<file path="config.mk">
export PLATFORM = asap7
export DESIGN_NAME = iob_cycle_responder
export DESIGN_NICKNAME = d
export VERILOG_FILES = /design/src/rtl/iob_cycle_responder.sv
export SDC_FILE = /design/constraint.sdc
export NUM_CORES = 1
export LEC_CHECK = 0
export BUFFER_PORTS_ARGS = -buffer_cell BUFx2_ASAP7_75t_R
export CORE_ASPECT_RATIO = 0.8
export CORE_MARGIN = 1
export CORE_UTILIZATION = 44
export CORNER = WC
export CTS_BUF_LIST = BUFx8_ASAP7_75t_R
export CTS_CLUSTER_SIZE = 12
export DETAILED_ROUTE_END_ITERATION = 12
export MAX_ROUTING_LAYER = M5
export PLACE_DENSITY = 0.65
export RECOVER_POWER = 25
export SLEW_MARGIN = 15
export SYNTH_ARGS = -nofsm -noshare
export SYNTH_HDL_FRONTEND = slang
export SYNTH_SLANG_ARGS = --single-unit
</file>
<file path="constraint.sdc">
# times in ps, capacitances in fF
create_clock -name CLK -period 405 [get_ports CLK]
set_clock_uncertainty 5 [all_clocks]
set_input_delay 40.5 -clock CLK [delete_from_list [all_inputs] [get_ports CLK]]
set_output_delay 40.5 -clock CLK [all_outputs]
set_load 1 [all_outputs]
</file>
<file path="src/rtl/iob_cycle_responder.sv">
// FSB-side responder for slow I/O bus cycles: latches cycle attributes, runs a 4-phase REQ/ACK handshake, returns nDTACK or nBERR.
// Optional posted RAM-region writes are enabled by defining IOB_POSTED_WRITE_EN.
module iob_cycle_responder #(
  parameter int TIMEOUT     = 255,
  parameter int SYNC_STAGES = 2
) (
  input  logic CLK,
  input  logic RES,
  input  logic BACT,
  input  logic IOCS,
  input  logic IACS,
  input  logic SCSICS,
  input  logic IOPWCS,
  input  logic nWE,
  input  logic IOACK,
  output logic IOREQ,
  output logic IOWE,
  output logic IOIACK,
  output logic IOSCSI,
  output logic IOBUSY,
  output logic nDTACK,
  output logic nBERR
);

`ifdef IOB_POSTED_WRITE_EN
  localparam bit PW_EN = 1'b1;
`else
  localparam bit PW_EN = 1'b0;
`endif

  localparam logic [7:0] TC = 8'(TIMEOUT - 1);

  // IDLE wait start | REQ IOREQ high | RELEASE wait ACK low | TERM nDTACK low | ABORT nBERR low
  typedef enum logic [2:0] {S_IDLE, S_REQ, S_RELEASE, S_TERM, S_ABORT} state_t;

  state_t r_state;
  state_t w_state_nxt;
  logic   w_go;

  logic [SYNC_STAGES-1:0] r_ack_sync;
  logic [7:0]             r_cnt;
  logic                   r_iowe;
  logic                   r_ioiack;
  logic                   r_ioscsi;
  logic                   r_posted;
  logic                   r_pdtack;
  logic                   r_aborted;

  logic w_acks;
  logic w_start;
  logic w_pw_req;
  logic w_cpu_gone;
  logic w_tc;

  assign w_acks     = r_ack_sync[SYNC_STAGES-1];
  assign w_start    = BACT & (IOCS | IACS);
  assign w_pw_req   = PW_EN & BACT & IOPWCS & IOCS & ~nWE;
  assign w_cpu_gone = r_aborted | ~BACT;
  assign w_tc       = (r_cnt == TC);

  always_ff @(posedge CLK or posedge RES) begin
    if (RES) r_ack_sync <= '0;
    else     r_ack_sync <= {r_ack_sync[SYNC_STAGES-2:0], IOACK};
  end

  always_ff @(posedge CLK or posedge RES) begin
    if (RES) r_state <= S_IDLE;
    else     r_state <= w_state_nxt;
  end

  // A pending posted acknowledge blocks restart so the same CPU cycle is not serviced twice.
  always_comb begin
    w_state_nxt = r_state;
    w_go        = 1'b0;
    case (r_state)
      S_IDLE: begin
        if (w_start && !w_acks && !r_pdtack) begin
          w_state_nxt = S_REQ;
          w_go        = 1'b1;
        end
      end
      S_REQ: begin
        if (w_acks)    w_state_nxt = S_RELEASE;
        else if (w_tc) w_state_nxt = (r_posted || w_cpu_gone) ? S_IDLE : S_ABORT;
      end
      S_RELEASE: begin
        if (!w_acks) w_state_nxt = (r_posted || w_cpu_gone) ? S_IDLE : S_TERM;
      end
      S_TERM: begin
        if (!BACT) w_state_nxt = S_IDLE;
      end
      S_ABORT: begin
        if (!BACT && !w_acks) w_state_nxt = S_IDLE;
      end
      default: w_state_nxt = S_IDLE;
    endcase
  end

  always_ff @(posedge CLK or posedge RES) begin
    if (RES) begin
      r_cnt     <= '0;
      r_iowe    <= 1'b0;
      r_ioiack  <= 1'b0;
      r_ioscsi  <= 1'b0;
      r_posted  <= 1'b0;
      r_aborted <= 1'b0;
      r_pdtack  <= 1'b0;
    end else begin
      if (w_go) begin
        r_iowe    <= ~nWE;
        r_ioiack  <= IACS;
        r_ioscsi  <= SCSICS;
        r_posted  <= w_pw_req;
        r_cnt     <= '0;
        r_aborted <= 1'b0;
      end else begin
        if (r_state == S_REQ && r_cnt != 8'hFF) r_cnt <= r_cnt + 8'd1;
        if ((r_state == S_REQ || r_state == S_RELEASE) && !BACT) r_aborted <= 1'b1;
        if (w_state_nxt == S_IDLE) r_posted <= 1'b0;
      end
      if (w_go && w_pw_req) r_pdtack <= 1'b1;
      else if (!BACT)       r_pdtack <= 1'b0;
    end
  end

  assign IOREQ  = (r_state == S_REQ);
  assign IOBUSY = (r_state == S_REQ) || (r_state == S_RELEASE);
  assign IOWE   = r_iowe;
  assign IOIACK = r_ioiack;
  assign IOSCSI = r_ioscsi;
  assign nDTACK = ~((r_state == S_TERM) | r_pdtack);
  assign nBERR  = ~(r_state == S_ABORT);

endmodule

</file>
After elaboration in Yosys (flattened, before gate mapping)
Cells that the tools add are included.
Storage, ports and cells
  output and inout port bits: 7
  register bits: 18
Cells by class
  multiplexer cells: 17
  reductions and logical operators: 13
  add/sub/neg operators: 1
  equal/unequal tests: 6
  bitwise gates (word level): 7
Operator list (number)
  3-bit 2-to-1 mux: 7
  8-bit 2-to-1 mux: 2
  3-bit case mux with 5 select lines: 1
  8-bit by 1-bit adder with 8-bit output (second input constant): 1
  8-bit == test (second input constant): 1
  8-bit inequality test (second input constant): 1
  3-bit by 2-bit == test with 1-bit output (second input constant): 2
  3-bit zero test: 2
  1-bit 2-to-1 mux: 6
  2-bit nonzero test: 3
  1-bit logical AND: 4
  1-bit inverter: 4
  3-bit by 1-bit == test with 1-bit output (second input constant): 1
  3-bit == test (second input constant): 1
  1-bit zero test: 2
  1-bit logical OR: 2
  2-bit 2-to-1 mux: 1
  1-bit bitwise OR: 2
  1-bit AND: 1

Logic depth before layout (Yosys ltp)
Gate-level depths: netlist (run 1).
  depth after elaboration: 10
  mapped depth: 8
  mapped depth without buffers: 6

Worst setup path after synthesis (run 1)
No wires, ideal clock.
  path type: register -> register
  start point: reg r_cnt[7]
  end point: reg r_state[1]
  period minus slack after synthesis: 432.8 ps
  stages on the path, launching flop included: 7
  data arrival time: 395.4 ps
  setup slack: -27.8 ps
  path buffers: 1
  required time: 367.6 ps
  cells stage by stage: DFFASRHQNx1 -> OR4x1 -> OR5x1 -> NAND3x1 -> OA21x2 -> OA211x2 -> BUFx6f
Between the ends
  word-level cells in the longest chain between the ends: 4
Ends and longest elaborated chain
  start: declaration: RTL line 41  | logic [7:0] r_cnt;
  start signal: assignment: RTL line 117  | if (r_state == S_REQ && r_cnt != 8'hFF) r_cnt <= r_cnt + 8'd1;
  8-bit == test: RTL line 59  | assign w_tc = (r_cnt == TC);
  3-bit 2-to-1 mux: RTL line 84  | else if (w_tc) w_state_nxt = (r_posted || w_cpu_gone) ? S_IDLE : S_ABORT;
  3-bit 2-to-1 mux: RTL line 83  | if (w_acks) w_state_nxt = S_RELEASE;
  3-bit case mux with 5 select lines: RTL line 75  | case (r_state)
  end signal: assignment: RTL line 68  | else r_state <= w_state_nxt;
  end: declaration: RTL line 36  | state_t r_state;
Every way passes these cells.
A chain may end at the register's enable or synchronous reset.

Worst setup path after layout (run 1)
  start point: reg r_cnt[5]
  end point: reg r_state[0]
The elaborated chain is that of the path after synthesis.

==> results of run 1 <==
[flip-flops by register name (all words and copies together) (netlist names)]
register,cells
r_cnt,8
r_state,3
r_ack_sync,2
IOIACK,1
IOSCSI,1
IOWE,1
r_aborted,1
[per-layer routing]
| metal | track usage (%) | share of wire [%] |
|---|---|---|
| M2 | 13.0 | 43 |
| M3 | 10.6 | 45 |
| M4 | 2.55 | 9.1 |
| M5 | 1.70 | 2.0 |
| M6 | - | 0 |
| M7 | - | 0 |
[power by group]
| group | leakage, nW | internal, mW | switching [mW] |
|---|---|---|---|
| sequential | 36.2 | 0.0470 | 0.00715 |
| combinational | 132 | 0.0450 | 0.0423 |
| clock | 10.6 | 0.0202 | 0.0130 |
[worst max-delay path, delay by kind of cell (launching register included)]
family          cells  cell delay [ps]
simple gates        4              241
compound gates      1               26
flops               1               98
[Yosys cell counts (all sizes together)]
master | number | area (um2)
DFFASRHQN | 17 | 6.44
INV | 16 | 0.744
BUF | 11 | 1.02
OA211 | 9 | 1.05
NAND2 | 7 | 0.612
OR3 | 6 | 0.525
AO21 | 5 | 0.452
OA21 | 5 | 0.510
NOR2 | 4 | 0.350
AND2 | 3 | 0.262
AND3 | 3 | 0.262
OR4 | 3 | 0.306
XOR2 | 3 | 0.481
AND4 | 2 | 0.204
NAND3 | 2 | 0.321
AND5 | 1 | 0.117
AOI211 | 1 | 0.175
AOI21 | 1 | 0.117
AOI22 | 1 | 0.146
NOR3 | 1 | 0.160
OAI21 | 1 | 0.117
OR2 | 1 | 0.0875
OR5 | 1 | 0.117
TIEHI | 1 | 0.0437
[cell type report]
cell class                 instances  area [um2]
fill                             182        12.9
sequential                        17        6.44
multi-input combinational         60        6.39
timing repair buffer              29        2.11
tap                               36        1.05
inverter                          16       0.758
tie                               17       0.744
clock buffer                       3       0.525
clock inverter                     1      0.0583
[placed cells by master, fill, tap and decap left out, types with 4 or more instances in the layout]
cell and instances:
BUFx2 29, NAND2x1 7, AO21x1 4, OA21x2 5
DFFASRHQNx1 17, NOR2x1 4, OA211x2 9, INVx1 13
TIEHIx1 17, OR3x1 5
[what timing repair did]
action,4_1_cts,5_1_grt
hold buffers,2,0
hold endpoints to repair,1,0
setup buffers,0,0
[final timing paths]
check	start	endpoint	slack (ps)	cells after the start
worst max register to register	r_cnt[5]$_DFFE_PP0P_	r_state[0]$_DFFE_PP0P_	8	5
max in group asynchronous	RES	r_aborted$_DFFE_PP0P_	322	2
worst max-delay path	r_cnt[5]$_DFFE_PP0P_	r_state[0]$_DFFE_PP0P_	8	5
worst min-delay path	SCSICS	IOSCSI$_DFFE_PP0P_	7	2
min in group asynchronous	RES	r_cnt[6]$_DFFE_PP0P_	32	2
worst min register to register	r_ack_sync[0]$_DFF_PP0_	r_ack_sync[1]$_DFF_PP0_	65	1
[kinds of logic (layout without fill, tap and decap cells)]
kind of cell	count (synthesis)	after routing
simple gates	34	34
xor+xnor	3	3
buf+inv	27	49
flops	17	17
compound gates	23	23
other cells	1	17
==> metrics, run 1 <==
Std-Cell Core Area=slightly above 30 um2; M3 WL=between 100 and 150 um; Worst Tran Pin Value=~230 ps; Unique masters post-synth=28; synthesized instance count=approximately 110; TritonCTS buffer count=3; status=finished, final reports clean; Sink Count=17; Compound-Gate Fraction of Synth Area=around 18%; Synth Area per Inst=roughly 0.14 um2; Layout Utilization=approximately 58%; M4 wire len=approximately 23 um; dpl cells=~170; worst path arrival time=between 400 and 500 ps; GRT Overall Usage=between 7 and 8%; Final min period=roughly 400 ps; Fin. Hold Viols=0; M2 wire length=110 um; Yosys warning total=1; fin. max-slew vios=0; Pwr per Cell Area=about 9700 mW/mm2; via count=roughly 1000; final instance area=between 15 and 20 um2; xor/xnor cell area share of the yosys netlist=roughly 3.3%; Setup crit start kind=flip-flop; Via-to-Cell Ratio=5.80; simple-gate share of the synthesized area=roughly 23%; vias in the first global route=roughly 970; crit path cell chain=OR4x1 > OR5x1 > NAND3x1 > AND5x1 > AO21x2; critical path's slowest cell=DFFASRHQNx1; diodes inserted=0; die area=60.4 um2; Crit. End Element=flip-flop; Post-DRT Antenna Nets=0; Layout area overhead=23.6%; floorplan row count=18; TritonCTS clock tree=built; Hold WS=~7.4 ps; Critical Path Fanout Max=3; Skew-Pair Late Insertion Delay=about 63 ps; MaxCap Viol Count=0; die span in x=~8.4 um; RSZ-0062 raised after global routing=no; routed len/inst=1.41 um; DP Worst Slack=~9.1 ps; maximum vdd ir drop=around 0.0024 V; Slew headroom=slightly below 30%; drt drc=0; #FFs+latches synth=17; largest net degree at the start of global routing=18; Req. time, crit path=~440 ps; CP max stage delay=about 98 ps; worst min path class=in2reg; Peak Freq=approximately 2500 MHz; Vert. Die Dim=about 7.2 um; I/O Buffers=14; post-route setup TNS=0 ps; I/O Pins=16; largest family of logic cells by synthesized area=simple AND/OR/NAND/NOR gates; leakage=about 180 nW; grt ovf=0; nets@finish=153; Clock Tree Buf Depth=2; WL final=approximately 250 um; Non-Filler Instances=179; post-CTS resize count=0; post-synthesis sequential area ratio=44.1%; crit share post-route=98.1%; GPL Wtd Cong=between 0.5 and 0.6; clk root buf=BUFx8; Area after DPL=17.4 um2; first-pass GRT wire length=426 um; CP Class=reg2reg; final setup margin=between 7 and 8 ps; synthesized area=roughly 15 um2; post-synthesis adder-cell area fraction=0%; DP Wirelength=just under 200 um; clk slew on worst S/H paths=between 20 and 25 ps; drt first pass iters=3; Initial Util=a little under half; H-tree Lvls=1; share of layout cells above drive strength 1=between 40% and 50%; initial DRC count=26; Total Power=about 0.17 mW; # setup viols final=0
Power figures use the tool's default switching activity.
==> run 2: changes to the inputs <==
CORE_MARGIN = default   (was 1)
REMOVE_ABC_BUFFERS = 1   (was default)
clock period = 344 ps   (was 405 ps; I/O delays follow)
==> metrics, run 2 (synthesis gave the netlist of run 1 again) <==
hold endpoint=IOSCSI$_DFFE_PP0P_ (unchanged); nets@finish=171 (was 153); I/O Buffers=14 (unchanged); crit path cell chain=OR4x1 > OR5x1 > NAND3x1 > AND5x1 > AO21x2 (unchanged); I/O Pins=16 (unchanged); Post-DRT Antenna Nets=0 (unchanged); grt ovf=0 (unchanged); Skew-Pair Late Insertion Delay=62 ps (was 63 ps); Hold WS=3.49 ps (was 7.39 ps); R2R Path Start=r_cnt[6]$_DFFE_PP0P_ (was r_cnt[5]$_DFFE_PP0P_); most common cell after layout, fill and taps aside=BUFx2 (unchanged); hold path depth=2 (unchanged); Fillers=157 (was 182); TritonCTS clock tree=built (unchanged); critical path's slowest cell=DFFASRHQNx1 (unchanged); Layout Utilization=64.6% (was 58.4%); fin. max-slew vios=0 (unchanged); worst hold start=SCSICS (unchanged); failing checks=negative setup slack; via count=1125 (was 1038); worst path arrival time=413 ps (was 428 ps); Peak Freq=2600 MHz (was 2520 MHz); CP max stage delay=92 ps (was 98 ps); TritonCTS buffer count=3 (unchanged); Pwr per Cell Area=12000 mW/mm2 (was 9660 mW/mm2); CP Class=reg2reg (unchanged); die area=60.4 um2 (unchanged); share of layout cells above drive strength 1=48.4% (was 41.3%); GRT Overall Usage=8.25% (was 7.43%); Sink Count=17 (unchanged); Fin. Hold Viols=0 (unchanged); Slew headroom=32.8% (was 29.6%); Worst Tran Pin Value=215 ps (was 225 ps); Clock Tree Buf Depth=2 (unchanged); Layout area overhead=36.8% (was 23.6%); vias in the first global route=1059 (was 971); cell family with most CP delay=simple AND/OR/NAND/NOR gates (unchanged); Crit. End Element=flip-flop (unchanged); GPL Wtd Cong=0.523 (was 0.514); Via-to-Cell Ratio=5.71 (was 5.80); worst min path class=in2reg (unchanged); Vert. Die Dim=7.16 um (unchanged); crit share post-route=112% (was 98.1%); DP Wirelength=210 um (was 194 um); die span in x=8.45 um (unchanged); floorplan row count=18 (unchanged); biggest regs=r_cnt: 8 flops, r_state: 3 flops, r_ack_sync: 2 flops (unchanged); worst reg2reg path depth=5 (unchanged); Setup crit start kind=flip-flop (unchanged); H-tree Lvls=1 (unchanged); first-pass GRT wire length=467 um (was 426 um); WL final=281 um (was 253 um); Std-Cell Core Area=31.0 um2 (unchanged); R2R Setup Slk=-41 ps (was 8 ps); final setup margin=-41.1 ps (was 7.82 ps); clk slew on worst S/H paths=20 ps (was 21 ps); clk root buf=BUFx8 (unchanged); maximum vdd ir drop=0.00282 V (was 0.00242 V); RSZ-0062 raised after global routing=yes (was no); Top reg by flops=r_cnt (unchanged); max reg flops=8 (unchanged); Initial Util=47.2% (unchanged); diodes inserted=0 (unchanged); Final min period=385 ps (was 397 ps); largest net degree at the start of global routing=18 (unchanged); Reg-to-Reg End=r_state[0]$_DFFE_PP0P_ (unchanged); routed len/inst=1.43 um (was 1.41 um); leakage=227 nW (was 179 nW); MaxCap Viol Count=0 (unchanged); most frequent cells in the layout=BUFx2, DFFASRHQNx1, TIEHIx1, INVx1 (was BUFx2, DFFASRHQNx1, TIEHIx1, INVx1, OA211x2); # setup viols final=12 (was 0); Critical Path Fanout Max=3 (unchanged); drt drc=0 (unchanged); status=finished, violations left (was finished, final reports clean); initial DRC count=35 (was 26); drt first pass iters=4 (was 3); WP buf/inv=0 (unchanged); Req. time, crit path=372 ps (was 436 ps)
==> run 2: cell types whose count changed in the layout (fill, tap and decap cells not counted) <==
| cell | previous run | this run |
|---|---|---|
| NAND2x2 | 0 | 1 |
| AND2x4 | 0 | 1 |
| AND3x2 | 0 | 1 |
| AND2x2 | 3 | 2 |
| AND3x1 | 3 | 2 |
| INVx2 | 3 | 2 |
| BUFx2 | 29 | 33 |
| BUFx3 | 0 | 9 |
| NAND2x1 | 7 | 6 |
| INVx1 | 13 | 14 |
| BUFx6f | 0 | 5 |
==> run 2: stage by stage <==
step                area, um2  setup slack (ps)  TNS, ps  instances  power [mW]
CTS                      19.6             -40.6     -213        195       0.231
global route             20.0             -51.1     -327        197       0.250
global placement         18.2             -49.9     -261        185       0.179
detailed placement       18.2             -53.6     -281        185       0.180
finish                   20.0             -41.1     -217        197       0.241
floorplan                14.3             -77.9     -592        110       0.139
==> run 2: layer usage <==
layer  track usage [%]  up-vias  part of all wire [%]  wire (um)
M1                   -      443                     -          -
M2                13.9      608                    38        107
M3                12.5       65                    49        139
M4                2.69        9                    10         28
M5                1.78        0                   1.8          5
M6                   -        0                     0          0
M7                   -        -                     0          0
==> run 2: repair_timing <==
| action | in CTS | in global routing |
|---|---|---|
| setup endpoints to repair | 15 | 18 |
| hold buffers | 2 | 0 |
| resized for setup | 10 | 8 |
| setup buffers | 4 | 2 |
| endpoints found under the hold margin | 1 | 0 |
| pin swaps | 14 | 2 |
==> run 2: final cells by class <==
| class | instances | area, um2 | share of cell area (%) |
|---|---|---|---|
| Multi-Input combinational cell | 60 | 6.52 | 32.6 |
| Sequential cell | 17 | 6.44 | 32.2 |
| Timing Repair Buffer | 47 | 3.92 | 19.6 |
| Tap cell | 36 | 1.05 | 5.25 |
| Inverter | 16 | 0.744 | 3.72 |
| Tie cell | 17 | 0.744 | 3.72 |
| Clock buffer | 3 | 0.525 | 2.62 |
| Clock inverter | 1 | 0.0583 | 0.292 |
==> run 2: worst max-delay path by stage <==
stage	from	endpoint	slack, ps	cells after the start
finish	r_cnt[6]$_DFFE_PP0P_	r_state[0]$_DFFE_PP0P_	-41	5
global route	r_cnt[4]$_DFFE_PP0P_	r_state[0]$_DFFE_PP0P_	-51	5
CTS	r_cnt[6]$_DFFE_PP0P_	r_state[0]$_DFFE_PP0P_	-41	5
detailed placement	r_cnt[5]$_DFFE_PP0P_	r_state[0]$_DFFE_PP0P_	-54	5
global placement	r_cnt[5]$_DFFE_PP0P_	r_state[0]$_DFFE_PP0P_	-50	5
floorplan	r_cnt[7]$_DFFE_PP0P_	r_state[0]$_DFFE_PP0P_	-78	5
==> run 2: worst reg2reg max path, delay by kind of cell, from the launching register on <==
| kind | cells | stage delay (ps) |
|---|---|---|
| AO/OA/AOI/OAI | 1 | 26 |
| flip-flops | 1 | 92 |
| AND/OR/NAND/NOR | 4 | 234 |
==> run 2: where the power goes <==
| part | switching (mW) | leakage [nW] | total [mW] | internal [mW] |
|---|---|---|---|---|
| clock | 0.0144 | 10.6 | 0.0382 | 0.0237 |
| combinational | 0.0594 | 181 | 0.139 | 0.0798 |
| sequential | 0.00790 | 36.2 | 0.0632 | 0.0553 |
==> run 3: changes to the inputs <==
CORE_UTILIZATION = 50   (was 44)
PLACE_DENSITY = 0.72   (was 0.65)
==> metrics, run 3 (synthesis gave the netlist of run 1 again) <==
CP Class=reg2reg (unchanged); Critical Path Fanout Max=4 (was 3); TritonCTS buffer count=3 (unchanged); busiest layer in global routing=M2 (unchanged); RSZ-0062 raised after global routing=yes (unchanged); hold path depth=2 (unchanged); via count=1145 (was 1125); MaxCap Viol Count=0 (unchanged); global routing usage on M3=13.6% (was 12.5%); Non-Filler Instances=200 (was 197); final instance area=20.6 um2 (was 20.0 um2); crit share post-route=113% (was 112%); worst min path class=in2reg (unchanged); Fillers=123 (was 157); Post-DRT Antenna Nets=0 (unchanged); Fin. Hold Viols=0 (unchanged); Sw Ratio=33.3% (was 33.9%); switching pwr=0.0837 mW (was 0.0817 mW); Reg-to-Reg End=r_cnt[1]$_DFFE_PP0P_ (was r_state[0]$_DFFE_PP0P_); worst reg2reg path depth=6 (was 5); Top reg by flops=r_cnt (unchanged); most common cell after layout, fill and taps aside=BUFx2 (unchanged); maximum vdd ir drop=0.00313 V (was 0.00282 V); GRT Overall Usage=8.87% (was 8.25%); Setup crit start kind=flip-flop (unchanged); biggest regs=r_cnt: 8 flops, r_state: 3 flops, r_ack_sync: 2 flops (unchanged); Via-to-Cell Ratio=5.73 (was 5.71); Initial Util=53.2% (was 47.2%); Area after DPL=18.4 um2 (was 18.2 um2); nets@finish=176 (was 171); hold endpoint=IOSCSI$_DFFE_PP0P_ (unchanged); Layout area overhead=41.2% (was 36.8%); dpl cells=185 (unchanged); Logic pwr share=59.5% (was 57.9%); M4 wire len=31 um (was 28 um); worst path arrival time=416 ps (was 413 ps); die span in x=8.05 um (was 8.45 um); Clock Tree Buf Depth=2 (unchanged); M2 wire length=108 um (was 107 um); leakage=247 nW (was 227 nW); Pwr per Cell Area=12200 mW/mm2 (was 12000 mW/mm2); first-pass GRT wire length=465 um (was 467 um); Crit. End Element=flip-flop (unchanged); I/O Pins=16 (unchanged); worst hold start=SCSICS (unchanged); routing usage on M4=2.81% (was 2.69%); drt first pass iters=2 (was 4); Sink Count=17 (unchanged); grt ovf=0 (unchanged); Slew headroom=32.7% (was 32.8%); DP Wirelength=201 um (was 210 um); Std-Cell Core Area=27.5 um2 (was 31.0 um2); max reg flops=8 (unchanged); floorplan row count=17 (was 18); clk root buf=BUFx8 (unchanged); M3 WL=133 um (was 139 um); Multi-input gate area=6.62 um2 (was 6.52 um2); routed len/inst=1.40 um (was 1.43 um); drt drc=0 (unchanged); R2R Path Start=r_state[1]$_DFFE_PP0P_ (was r_cnt[6]$_DFFE_PP0P_); Vert. Die Dim=6.84 um (was 7.16 um); WL final=280 um (was 281 um); TritonCTS clock tree=built (unchanged); largest net degree at the start of global routing=18 (unchanged); fin. max-slew vios=0 (unchanged); vias in the first global route=1052 (was 1059); Skew-Pair Late Insertion Delay=62 ps (about the same); Reg power frac=25.6% (was 26.3%); clk slew on worst S/H paths=20 ps (about the same); R2R Setup Slk=-46 ps (was -41 ps); M2 usage=14.7% (was 13.9%); final setup margin=-45.7 ps (was -41.1 ps); Register Area=6.44 um2 (unchanged); status=finished, violations left (unchanged); Worst Tran Pin Value=215 ps (about the same); H-tree Lvls=1 (unchanged); Req. time, crit path=371 ps (was 372 ps); power share of the clock group=14.8% (was 15.9%); Final min period=390 ps (was 385 ps); initial DRC count=22 (was 35); internal power=0.167 mW (was 0.159 mW); post-route setup TNS=-394 ps (was -217 ps); Peak Freq=2570 MHz (was 2600 MHz); diodes inserted=0 (unchanged); most frequent cells in the layout=BUFx2, DFFASRHQNx1, TIEHIx1, INVx1, BUFx3 (was BUFx2, DFFASRHQNx1, TIEHIx1, INVx1); # setup viols final=13 (was 12); die area=55.0 um2 (was 60.4 um2); I/O Buffers=14 (unchanged); GPL Wtd Cong=0.501 (was 0.523); failing checks=negative setup slack (unchanged); share of layout cells above drive strength 1=48.8% (was 48.4%)
[run 3: worst max-delay path by stage]
stage	slack, ps	end	startpoint
after global placement	-55	r_state[0]$_DFFE_PP0P_	r_cnt[5]$_DFFE_PP0P_
after floorplan	-78	r_state[0]$_DFFE_PP0P_	r_cnt[7]$_DFFE_PP0P_
after detailed placement	-61	r_state[0]$_DFFE_PP0P_	r_cnt[5]$_DFFE_PP0P_
final	-46	r_cnt[1]$_DFFE_PP0P_	r_state[1]$_DFFE_PP0P_
after CTS	-43	r_state[0]$_DFFE_PP0P_	r_cnt[7]$_DFFE_PP0P_
after global routing	-52	r_cnt[1]$_DFFE_PP0P_	r_state[2]$_DFFE_PP0P_
[run 3: final cells by class]
type                       instances  share of cell area, %
tie                               17                   3.60
inverter                          16                   3.67
clock buffer                       3                   2.54
multi-input combinational         60                   32.1
timing repair buffer              52                   21.9
tap                               34                   4.80
clock inverter                     1                  0.212
sequential                        17                   31.2
[run 3: repair_timing]
item / in CTS / in global routing
hold endpoints to repair: 1 / 0
pin swaps: 15 / 7
endpoints found under the setup margin: 12 / 15
hold buffers: 2 / 0
setup buffers: 7 / 5
resized for setup: 15 / 7
[run 3: power groups by stage]
stage	Clock [mW]	Sequential, mW	Combinational, mW
3_5_place_dp	0	0.0645	0.120
3_3_place_gp	0	0.0642	0.119
2_1_floorplan	0	0.0699	0.0690
5_1_grt	0.0390	0.0652	0.156
4_1_cts	0.0378	0.0641	0.141
6_report	0.0373	0.0643	0.149
[run 3: stage by stage]
step           power [mW]  hold slack, ps  utilization, %  setup WS [ps]
2_1_floorplan       0.139            10.5               -          -77.9
3_3_place_gp        0.183            36.4            66.9          -54.9
3_5_place_dp        0.184            36.4            66.9          -61.0
4_1_cts             0.242            2.48            72.9          -42.8
5_1_grt             0.261            2.18            75.0          -52.4
6_report            0.251            2.77            75.0          -45.7
[run 3: worst max-delay path: stages, from the launching register on]
cell and delay (ps):
DFFASRHQNx1 94, INVx2 18, OR3x1 55, BUFx3 38, OR3x1 63, XOR2x2 57, AND2x2 28
[run 3: metal layers]
metal | up-vias | share of wire [%]
M1 | 452 | -
M2 | 611 | 39
M3 | 71 | 48
M4 | 11 | 11
M5 | 0 | 2.5
M6 | 0 | 0
M7 | - | 0
